==> src/rtl/store_merge_unit.sv <==
// Read-modify-write sequencer for sw/sh/sb: merges the store operand into the
// addressed memory word and drives the write-data mux select and write strobe.
module store_merge_unit #(
    parameter int MEM_LATENCY = 1
) (
    input  logic        clk,
    input  logic        reset,
    input  logic        start,
    input  logic [1:0]  size,
    input  logic [31:0] addr,
    input  logic [31:0] store_data,
    input  logic [31:0] mem_rdata,
    output logic [31:0] mem_addr,
    output logic        mem_wr,
    output logic        write_data_sel,
    output logic [31:0] wc_out,
    output logic        busy,
    output logic        done,
    output logic        store_fault
);

    localparam int CW = $clog2(MEM_LATENCY + 1);

    typedef enum logic [2:0] {
        S_IDLE,
        S_RD_WAIT,
        S_MERGE,
        S_WRITE,
        S_DONE
    } state_t;

    typedef enum logic [1:0] {
        SZ_WORD = 2'b00,
        SZ_HALF = 2'b01,
        SZ_BYTE = 2'b10,
        SZ_BAD  = 2'b11
    } size_t;

    state_t        state;
    logic [CW-1:0] cnt;
    size_t         size_q;
    logic [1:0]    lane_q;
    logic [15:0]   data_q;
    logic [31:0]   rdata_q;
    logic          fault_q;
    logic          fault_req;

    // Little-endian lane replacement; bits outside the stored lane(s) pass through.
    function automatic logic [31:0] merge_word(
        input logic [31:0] word,
        input logic [15:0] data,
        input size_t       sz,
        input logic [1:0]  lane
    );
        logic [31:0] r;
        r = word;
        if (sz == SZ_BYTE) begin
            r[{lane, 3'b000} +: 8] = data[7:0];
        end else if (lane[1]) begin
            r[31:16] = data;
        end else begin
            r[15:0] = data;
        end
        return r;
    endfunction

    assign fault_req = (size == SZ_BAD) || ((size == SZ_HALF) && addr[0]);

    // NOTE: operand latches (size_q, lane_q, data_q, rdata_q) are always written
    // before they are read, so they carry no reset value.
    always_ff @(posedge clk) begin
        if (reset) begin
            state    <= S_IDLE;
            cnt      <= '0;
            mem_addr <= '0;
            wc_out   <= '0;
            fault_q  <= 1'b0;
        end else begin
            case (state)
                S_IDLE: begin
                    if (start) begin
                        size_q   <= size_t'(size);
                        lane_q   <= addr[1:0];
                        data_q   <= store_data[15:0];
                        mem_addr <= {addr[31:2], 2'b00};
                        fault_q  <= fault_req;
                        if (fault_req) begin
                            state <= S_DONE;
                        end else if (size == SZ_WORD) begin
                            wc_out <= store_data;
                            state  <= S_WRITE;
                        end else begin
                            cnt   <= CW'(MEM_LATENCY);
                            state <= S_RD_WAIT;
                        end
                    end
                end
                S_RD_WAIT: begin
                    cnt <= cnt - CW'(1);
                    // Read data is valid on the last of the MEM_LATENCY wait cycles.
                    if (cnt == CW'(1)) begin
                        rdata_q <= mem_rdata;
                        state   <= S_MERGE;
                    end
                end
                S_MERGE: begin
                    wc_out <= merge_word(rdata_q, data_q, size_q, lane_q);
                    state  <= S_WRITE;
                end
                S_WRITE: state <= S_DONE;
                S_DONE:  state <= S_IDLE;
                default: state <= S_IDLE;
            endcase
        end
    end

    // Strobe and mux select are gated by reset so an abort in WRITE drops the write.
    assign mem_wr         = (state == S_WRITE) && !reset;
    assign write_data_sel = (state == S_WRITE) && !reset;
    assign busy           = (state != S_IDLE);
    assign done           = (state == S_DONE);
    assign store_fault    = (state == S_DONE) && fault_q;

endmodule

==> config.mk <==
export PLATFORM = ihp-sg13g2
export DESIGN_NAME = store_merge_unit
export DESIGN_NICKNAME = d
export VERILOG_FILES = /design/src/rtl/store_merge_unit.sv
export SDC_FILE = /design/constraint.sdc
export NUM_CORES = 1
export LEC_CHECK = 0
export ABC_AREA = 1
export BUFFER_PORTS_ARGS = -buffer_cell sg13g2_buf_2
export CAP_MARGIN = 20
export CORE_MARGIN = 18
export CORE_UTILIZATION = 49
export DETAILED_ROUTE_END_ITERATION = 12
export GPL_TIMING_DRIVEN = 1
export HOLD_SLACK_MARGIN = 0.02
export PLACE_DENSITY = 0.78
export SLEW_MARGIN = 10
export SYNTH_ARGS = -nofsm -noshare
export SYNTH_HDL_FRONTEND = slang
export SYNTH_SLANG_ARGS = --single-unit
==> constraint.sdc <==
create_clock -name clk -period 1.05 [get_ports clk]
set_input_delay 0.105 -clock clk [delete_from_list [all_inputs] [get_ports clk]]
set_output_delay 0.105 -clock clk [all_outputs]
set_load 0.01 [all_outputs]
---- Word-level counts from Yosys, hierarchy flattened ----
Cells that the tools add are included.
storage, ports and cells
  register bits ........................... 119
  latch bits .............................. 0
  memory bits (writable) .................. 0
  ROM bits ................................ 0
  input port bits ......................... 101
  output and inout port bits .............. 69
  word-level logic and storage cells ...... 59
  memories ................................ 0
operators by class
  add/sub/neg operators ................... 2
  $mul .................................... 0
  div/mod/pow operators ................... 0
  magnitude comparators ................... 0
  equality and inequality tests ........... 12
  shift operators ......................... 2
  multiplexer cells ....................... 17
  bitwise logic cells ..................... 1
  reduce and logical (&&, ||, !) cells .... 16
operators by type and width
  operator                                                                count
  32-bit 2-to-1 mux                                                       4
  32-bit one-hot mux with 2 select lines                                  1
  32-bit bitwise mux                                                      1
  16-bit 2-to-1 mux                                                       2
  8-bit by 7-bit variable shift with 32-bit output, first input constant  1
  8-bit by 7-bit indexed part select with 32-bit output                   1
  3-bit one-hot mux with 4 select lines                                   1
  2-bit != test, second input constant                                    5
  3-bit 2-to-1 mux                                                        3
  4-bit AND reduction                                                     2
  5-bit negation with 7-bit output                                        1
  3-bit by 2-bit == test with 1-bit output, second input constant         2
  3-bit AND reduction                                                     2
  2-bit == test, second input constant                                    2
  2-bit AND reduction                                                     2
  2-bit nonzero test                                                      2
  3-bit by 1-bit == test with 1-bit output, second input constant         1
  3-bit == test, second input constant                                    1
  1-bit logical AND                                                       3
  3-bit logical NOT                                                       1
  1-bit 2-to-1 mux                                                        3
  3-bit nonzero test                                                      1
  2-bit by 1-bit == test with 1-bit output, second input constant         1
  2-bit logical NOT                                                       1
  other kinds (6)                                                         6

---- Logic depth before layout (Yosys ltp) ----
Gate-level depths: netlist (run 1).
  word-level depth ........................ 6
  mapped depth ............................ 11
  mapped depth without buffers ............ 9

---- Worst setup path after synthesis (run 1) ----
No wires, ideal clock.
  path type ............................... reg-to-reg
  from .................................... register state[1]
  to ...................................... register wc_out[31]
  setup time .............................. 0.117 ns
  arrival time ............................ 0.935 ns
  required time ........................... 0.933 ns
  path slack .............................. -0.002 ns
  stages on the path, launching flop included .. 12
  path buffers ............................ 3
  clock period less this slack ............ 1.052 ns
  cell sequence ........................... dfrbpq_1 -> inv_2 -> nor3_2 -> buf_4 -> inv_2 -> nand2_1 -> nand2_2 -> buf_8 -> buf_8 -> nand2_2 -> nor2b_1 -> nor2_1
on the way
  word-level cells in the longest chain between the ends .. 3
  elaborated cells between the ends (all ways) .. 8
RTL lines
  element                                                                        line  text
  start, declared                                                                39    state_t state;
  start signal, assigned                                                         73    state <= S_IDLE;
  start signal, assigned                                                         88    state <= S_DONE;
  start signal, assigned                                                         91    state <= S_WRITE;
  3-bit by 2-bit == test with 1-bit output or 3-bit logical NOT (tied branches)  79    case (state)
  2-bit nonzero test (no line) or 2-bit != test (tied branches)                  --
  4-bit AND reduction (no line)                                                  --
  end signal, assigned                                                           90    wc_out <= store_data;
  end signal, assigned                                                           107   wc_out <= merge_word(rdata_q, data_q, size_q, lane_q);
  end, declared                                                                  16    output logic [31:0] wc_out,
Several ways; a longest one is shown, not always the timed one.
A chain may end at the register's enable or synchronous reset.

---- Final worst setup path (run 1) ----
  from .................................... register size_q[1]
  to ...................................... register wc_out[1]
on the way
  word-level cells in the longest chain between the ends .. 3
RTL lines
  element                                 line  text
  start, declared                         41    size_t size_q;
  start signal, assigned                  82    size_q <= size_t'(size);
  2-bit == test                           57    if (sz == SZ_BYTE) begin
  32-bit 2-to-1 mux                       57
  32-bit one-hot mux with 2 select lines  79
Every way passes these cells.

==> results.tsv, run 1 <==
stage	metric	value	unit
cts	worst skew pair latency	380	ps
worst_hold_path	worst hold path type	primary input to register	
timing	final worst-path cycle share	122.7	%
critical_path	family with the most delay on the worst path	simple AND/OR/NAND/NOR gates	
logic_synthesis	simple-gate share of the synthesized area	24.98	%
critical_path	crit path max fanout	5	
pwr	IR drop worst, VDD	0.02356	V
grt	initial antenna violation count	0	
pwr	total power draw	22130	µW
route	drt via density	6.043	
cells_and_area	share of cells above drive strength 1	31.80	%
floorplan	Die Footprint	35160	µm²
worst_hold_path	Hold Startpoint	store_data[26]	
logic_synthesis	post-synthesis mux area share	1.613	%
timing	Rel. slew slack	92.77	%
critical_path	delay of the slowest critical-path stage	190	ps
cts	CTS tree	done	
pwr	internal power	15820	µW
cells_and_area	Cell Count, Final, Fillers Out	1324	
critical_path	R2R depth	9	
route	DRT Pass-1 Iters	5	
logic_synthesis	Mapped Cells	768	
placed_design	Placed Instances	1125	
floorplan	FP Rows	39	
logic_synthesis	Mapped Avg Cell Area	14.65	µm²
floorplan	Tapcells	0	
logic_synthesis	synth warn	1	
logic_synthesis	post-synthesis sequential area ratio	51.82	%
timing	final hold vios	0	
timing	final setup vio count	120	
cts	htree depth	5	
pwr	switching part of the total power	28.48	%
cells_and_area	Final #Nets	1418	
critical_path	worst path required time	1280	ps
run_status	failing checks	fanout limit, setup timing	
floorplan	Core Area	22290	µm²
timing	fmax	0.7761	GHz
route	drt initial violations	813	
timing	RSZ-0062 raised after global routing	true	
timing	Period minus WS final	1288	ps
floorplan	Ports	170	
job	number of max-cap violations	0	
route	DRC Markers	0	
critical_path	crit path cell chain	inv_1 -> nor2_2 -> buf_2 -> a21oi_2 -> nand2_1 -> nand3_1 -> nand2_1 -> nor2_1 -> nor2_1	
critical_path	Buf+Inv Stages, Crit Path	2	
route	post-DR wirelength/cell	31.81	µm
cts	Root Driver	buf_8	
route	WL final	42110	µm
pwr	clock power share	29.6	%
placed_design	detailed placement HPWL	22010	µm
timing	Final Slew Violations	0	
grt	number of global-route vias before repair	7270	
logic_synthesis	Compound-Gate Fraction of Synth Area	12.61	%
pwr	cell leakage power	0.4233	µW
run_status	status	finished with violations	
critical_path	Reg2Reg Setup Slack	-240	ps
floorplan	Starting Density	50.47	%
logic_synthesis	post-synth top area cell	dfrbpq_1	
critical_path	worst path arrival time	1520	ps
pwr	pwr/cell area	1135	nW/µm²
pwr	Logic pwr share	31.1	%
cts	CTS clk-pin slew, worst paths	30	ps
timing	final setup margin	-238.4	ps
floorplan	Die Width	187.5	µm
pwr	Flop pwr share	39.3	%
logic_synthesis	xor and xnor area share after synthesis	0	%
cts	number of buffers created by CTS	49	
pwr	Psw	6302	µW
timing	Tightest Pin Transition	181.4	ps
critical_path	Worst R2R End	wc_out[1]	
timing	Fin Clk Skew	9.504	ps
cts	CTS max path bufs	3	
worst_hold_path	Worst Hold Path EP	wc_out[26]	
route	Via Count	8001	
grt	GRT Util Overall	13.34	%
placed_design	IO Port Bufs	167	
grt	first-pass GRT wire length	53160	µm
critical_path	kind of critical path	register to register	
route	post-route ant nets	0	
grt	largest net degree at the start of global routing	17	
logic_synthesis	top post-synthesis cells by area	dfrbpq_1, nand2_1, a21oi_1	
logic_synthesis	area of the mapped netlist	11250	µm²
cells_and_area	area delta synth->final	73.29	%
critical_path	CP startpoint kind	register	
timing	max-fanout violation count	1	
critical_path	RR Startpoint	size_q[1]	
logic_synthesis	main combinational cell family by area after synthesis	simple AND/OR/NAND/NOR gates	
logic_synthesis	post-synth cell types	26	
logic_synthesis	#FFs+latches synth	119	
floorplan	die height	187.5	µm
cts	# clock sinks	119	
critical_path	slowest CP cell	dfrbpq_1	
placed_design	routability cong.	0.5602	
critical_path	CP endpoint kind	register	
cells_and_area	n_diodes	0	
worst_hold_path	Hold Crit Depth	5	
grt	grt total ovfl	0	
logic_synthesis	post-synth top area share	51.82	%
[stage by stage]
stage | worst slack, ps | setup TNS [ps] | hold WS [ps] | instance area [µm²] | utilization (%)
after floorplan | 4.884 | 0 | 160.9 | 12110 | -
after global routing | -308.6 | -18880 | 19.69 | 19490 | 87.46
final | -238.4 | -10930 | 52.43 | 19490 | 87.46
after CTS | -65.42 | -2918 | 22.28 | 18310 | 82.16
after global placement | -59.61 | -708.3 | 268.9 | 14410 | 64.66
after detailed placement | -253.5 | -6150 | 272.2 | 14430 | 64.73
[worst min-delay path: cells and delay by family]
kind                   cells  cell delay, ps
buffers and inverters      1              60
AND/OR/NAND/NOR            4             230
[worst max path at each step]
stage / slack, ps / depth (start not counted) / end / start
floorplan: 5 / 11 / wc_out[31] / state[1]
global placement: -60 / 8 / mem_addr[29] / state[0]
detailed placement: -250 / 9 / wc_out[2] / reset
CTS: -70 / 5 / mem_wr / state[1]
global route: -310 / 9 / wc_out[1] / size_q[1]
finish: -240 / 9 / wc_out[1] / size_q[1]
[area by class of cell]
class                           count  area [µm²]
Timing Repair Buffer              428        5928
Clock inverter                      9       48.99
Fill cell                         589        2796
Inverter                           86       513.5
Multi-Input combinational cell    512        4785
Sequential cell                   119        5837
Clock buffer                       49        1504
Tie cell                          121       878.2
[cell usage in the layout (no fill, tap or decap), drive strengths merged]
| master | netlist | routed |
|---|---|---|
| nand3 | 76 | 76 |
| buf | 49 | 383 |
| dfrbpq | 119 | 119 |
| a21o | 1 | 1 |
| nand2 | 128 | 128 |
| dlygate4sd3 | 0 | 94 |
| o21ai | 67 | 67 |
| nand2b | 13 | 13 |
| nor2b | 30 | 30 |
| inv | 86 | 95 |
| nor2 | 86 | 86 |
| nand4 | 1 | 1 |
| nand3b | 1 | 1 |
| and2 | 2 | 2 |
| tielo | 1 | 2 |
| mux2 | 10 | 10 |
| nor3 | 9 | 9 |
| tiehi | 1 | 119 |
| a21oi | 88 | 88 |
[repair_timing]
item                                    in CTS  in global routing
endpoints found under the hold margin       96                  1
setup buffers                               19                 35
gates resized for setup                     99                117
endpoints found under the setup margin     110                122
hold buffers                                93                  1
pin swaps                                   43                 28
gates cloned                                 0                  0
[cells by family after synthesis]
kind of cell | count (synthesis)
DFF | 119
other | 2
AOI/OAI and AO/OA | 156
muxes | 10
buffers and inverters | 135
and+or+nand+nor | 346
[power by group through the flow]
| stage | sequential [µW] | combinational, µW | clock [µW] |
|---|---|---|---|
| 4_1_cts | 8600 | 5280 | 6380 |
| 3_5_place_dp | 8630 | 4510 | 0 |
| 2_1_floorplan | 8520 | 2630 | 0 |
| 5_1_grt | 8780 | 7270 | 6760 |
| 3_3_place_gp | 8600 | 4410 | 0 |
| 6_report | 8690 | 6880 | 6550 |
[flip-flops by register name (all words and copies together), names as in the netlist]
name	flops
rdata_q	32
wc_out	32
mem_addr	30
data_q	16
state	3
lane_q	2
size_q	2
cnt	1
fault_q	1
[cells in the mapped netlist, drive strengths merged]
master and count:
a21oi 88, nand3 76, nor2 86, a21o 1, tiehi 1, nor2b 30
nand4 1, nor3 9, nand2 128, inv 86, o21ai 67, dfrbpq 119
nand3b 1, buf 49, tielo 1, nand2b 13, and2 2, mux2 10
[routing by layer]
layer | vias up | part of all wire (%) | routed length, µm | global-route usage, %
Metal5 | - | 0.17 | 71 | 0
Metal4 | 10 | 14 | 6084 | 1.897
Metal3 | 696 | 37 | 15390 | 17.79
Metal2 | 3738 | 49 | 20570 | 36.11
Metal1 | 3557 | - | - | -
(Power assumes the default switching activity.)
==> run 2, diff against run 1 <==
CORE_ASPECT_RATIO = 0.75   (was unset)
SETUP_SLACK_MARGIN = 0.15   (was unset)
==> run 2 against run 1 <==
Sequential share of layout area grew 0.11 points. Sequential cell count is the same. Combinational power shrank 0.6%. Count of clock-buffer cells in the layout grew 1. Largest power group unchanged. Critical path type unchanged. The flow finishes with violations (hold timing, fanout limit, setup timing).
==> results.tsv, run 2 (synthesized netlist as in run 1, its figures left out) <==
stage	metric	value	unit
timing	final hold vios	5	
placed_design	Placed Area	14380	µm²
cts	Root Driver	buf_8	
critical_path	crit path max fanout	3	
critical_path	delay of the slowest critical-path stage	220	ps
placed_design	IO Port Bufs	167	
cts	Hold-fix buffers, CTS	89	
floorplan	Tapcells	0	
route	drt initial violations	1017	
cts	worst skew pair latency	370	ps
placed_design	routability cong.	0.5520	
critical_path	CP startpoint kind	register	
cts	htree depth	5	
run_status	failing checks	hold timing, fanout limit, setup timing	
cells_and_area	leading registers by flop count	rdata_q (32), wc_out (32), mem_addr (30)	
grt	grt total ovfl	0	
worst_hold_path	worst hold path type	primary input to register	
job	number of max-cap violations	0	
critical_path	slowest CP cell	nor3_2	
route	WL final	41270	µm
critical_path	CP endpoint kind	register	
cts	number of buffers created by CTS	49	
floorplan	Core Area	22390	µm²
timing	Period minus WS final	1345	ps
critical_path	crit path cell chain	nor3_2 -> buf_2 -> nand2_2 -> buf_2 -> buf_8 -> buf_8 -> nand3_1 -> nor2b_1 -> nor2b_1 -> nor2_1	
critical_path	kind of critical path	register to register	
grt	largest net degree at the start of global routing	17	
timing	fmax	0.7435	GHz
cells_and_area	Post-Layout Inst Area	19430	µm²
pwr	IR drop worst, VDD	0.05403	V
pwr	pwr/cell area	1137	nW/µm²
cells_and_area	most frequent cells in the layout	buf_2, tiehi, dfrbpq_1, nand2_1, dlygate4sd3_1	
grt	initial antenna violation count	0	
floorplan	die height	167.2	µm
cells_and_area	Final #Nets	1399	
cts	# clock sinks	119	
floorplan	Ports	170	
timing	final setup vio count	124	
route	DRC Markers	0	
grt	GRT Util Overall	13.53	%
floorplan	Die Width	211.0	µm
route	Via Count	7839	
timing	hold_ws	-75.00	ps
cells_and_area	final core occ	86.77	%
timing	max-fanout violation count	1	
cells_and_area	area delta synth->final	72.73	%
timing	Fin Clk Skew	12.97	ps
cts	CTS clk-pin slew, worst paths	30	ps
critical_path	Buf+Inv Stages, Crit Path	4	
route	post-DR wirelength/cell	31.60	µm
pwr	cell leakage power	0.4258	µW
timing	RSZ-0062 raised after global routing	true	
cells_and_area	share of cells above drive strength 1	33.00	%
route	drt via density	6.002	
floorplan	Die Footprint	35280	µm²
run_status	status	finished with violations	
placed_design	detailed placement HPWL	21500	µm
critical_path	worst path required time	1290	ps
floorplan	Starting Density	50.23	%
route	post-route ant nets	0	
cts	CTS tree	done	
cells_and_area	commonest non-fill, non-tap cell in the layout	buf_2	
timing	Final Slew Violations	0	
timing	final worst-path cycle share	128.1	%
cts	CTS max path bufs	3	
timing	final setup margin	-295.0	ps
cells_and_area	n_diodes	0	
floorplan	FP Rows	34	
route	DRT Pass-1 Iters	5	
timing	Rel. slew slack	90.62	%
grt	first-pass GRT wire length	54240	µm
placed_design	DP Worst Slack	-84.26	ps
critical_path	family with the most delay on the worst path	simple AND/OR/NAND/NOR gates	
critical_path	worst path arrival time	1590	ps
timing	Tightest Pin Transition	235.2	ps
grt	number of global-route vias before repair	7222	
run 2: path summary, 6_finish.rpt:
check	cells past startpoint	end	slack [ps]	from
setup reg to reg	10	wc_out[31]	-290	state[0]
hold reg to reg	2	rdata_q[14]	320	rdata_q[14]
hold / removal	2	state[1]	-80	reset
setup / recovery	10	wc_out[31]	-290	state[0]
run 2: repair_timing:
item	CTS	global route
setup endpoints to repair	123	124
gates resized for setup	152	61
setup buffers	24	22
endpoints found under the hold margin	94	5
pin swaps	43	35
run 2: cell type report:
| type | instances | area, µm² |
|---|---|---|
| flip-flops and latches | 119 | 5839 |
| clock buffers | 50 | 1511 |
| repair buffers | 409 | 5830 |
| clock inverters | 9 | 48.99 |
| tie cells | 121 | 878.2 |
| fillers | 640 | 2963 |
| inverters | 86 | 499.0 |
| multi-input cells | 512 | 4824 |
run 2: routing by layer:
layer / global-route usage (%) / vias to the layer above / wire length [µm]
Metal4: 1.979 / 23 / 5157
Metal1: - / 3527 / -
Metal5: 0 / - / 157
Metal3: 18.85 / 643 / 15720
Metal2: 35.53 / 3646 / 20240
run 2: report_power, final:
group	total, µW	switching (µW)	internal [µW]
registers	8710	682	8030
logic	6840	3610	3230
clock network	6540	1990	4550
run 2: metrics by stage:
step / hold WS [ps] / instances / TNS, ps / total power (µW)
final: -75.00 / 1306 / -15920 / 22090
after global routing: -97.61 / 1306 / -22810 / 22790
after CTS: -90.08 / 1284 / -1927 / 20600
after detailed placement: 270.6 / 1112 / -2853 / 13030
after global placement: 269.1 / 1112 / -674.7 / 12920
after floorplan: 160.8 / 887 / 0 / 11220
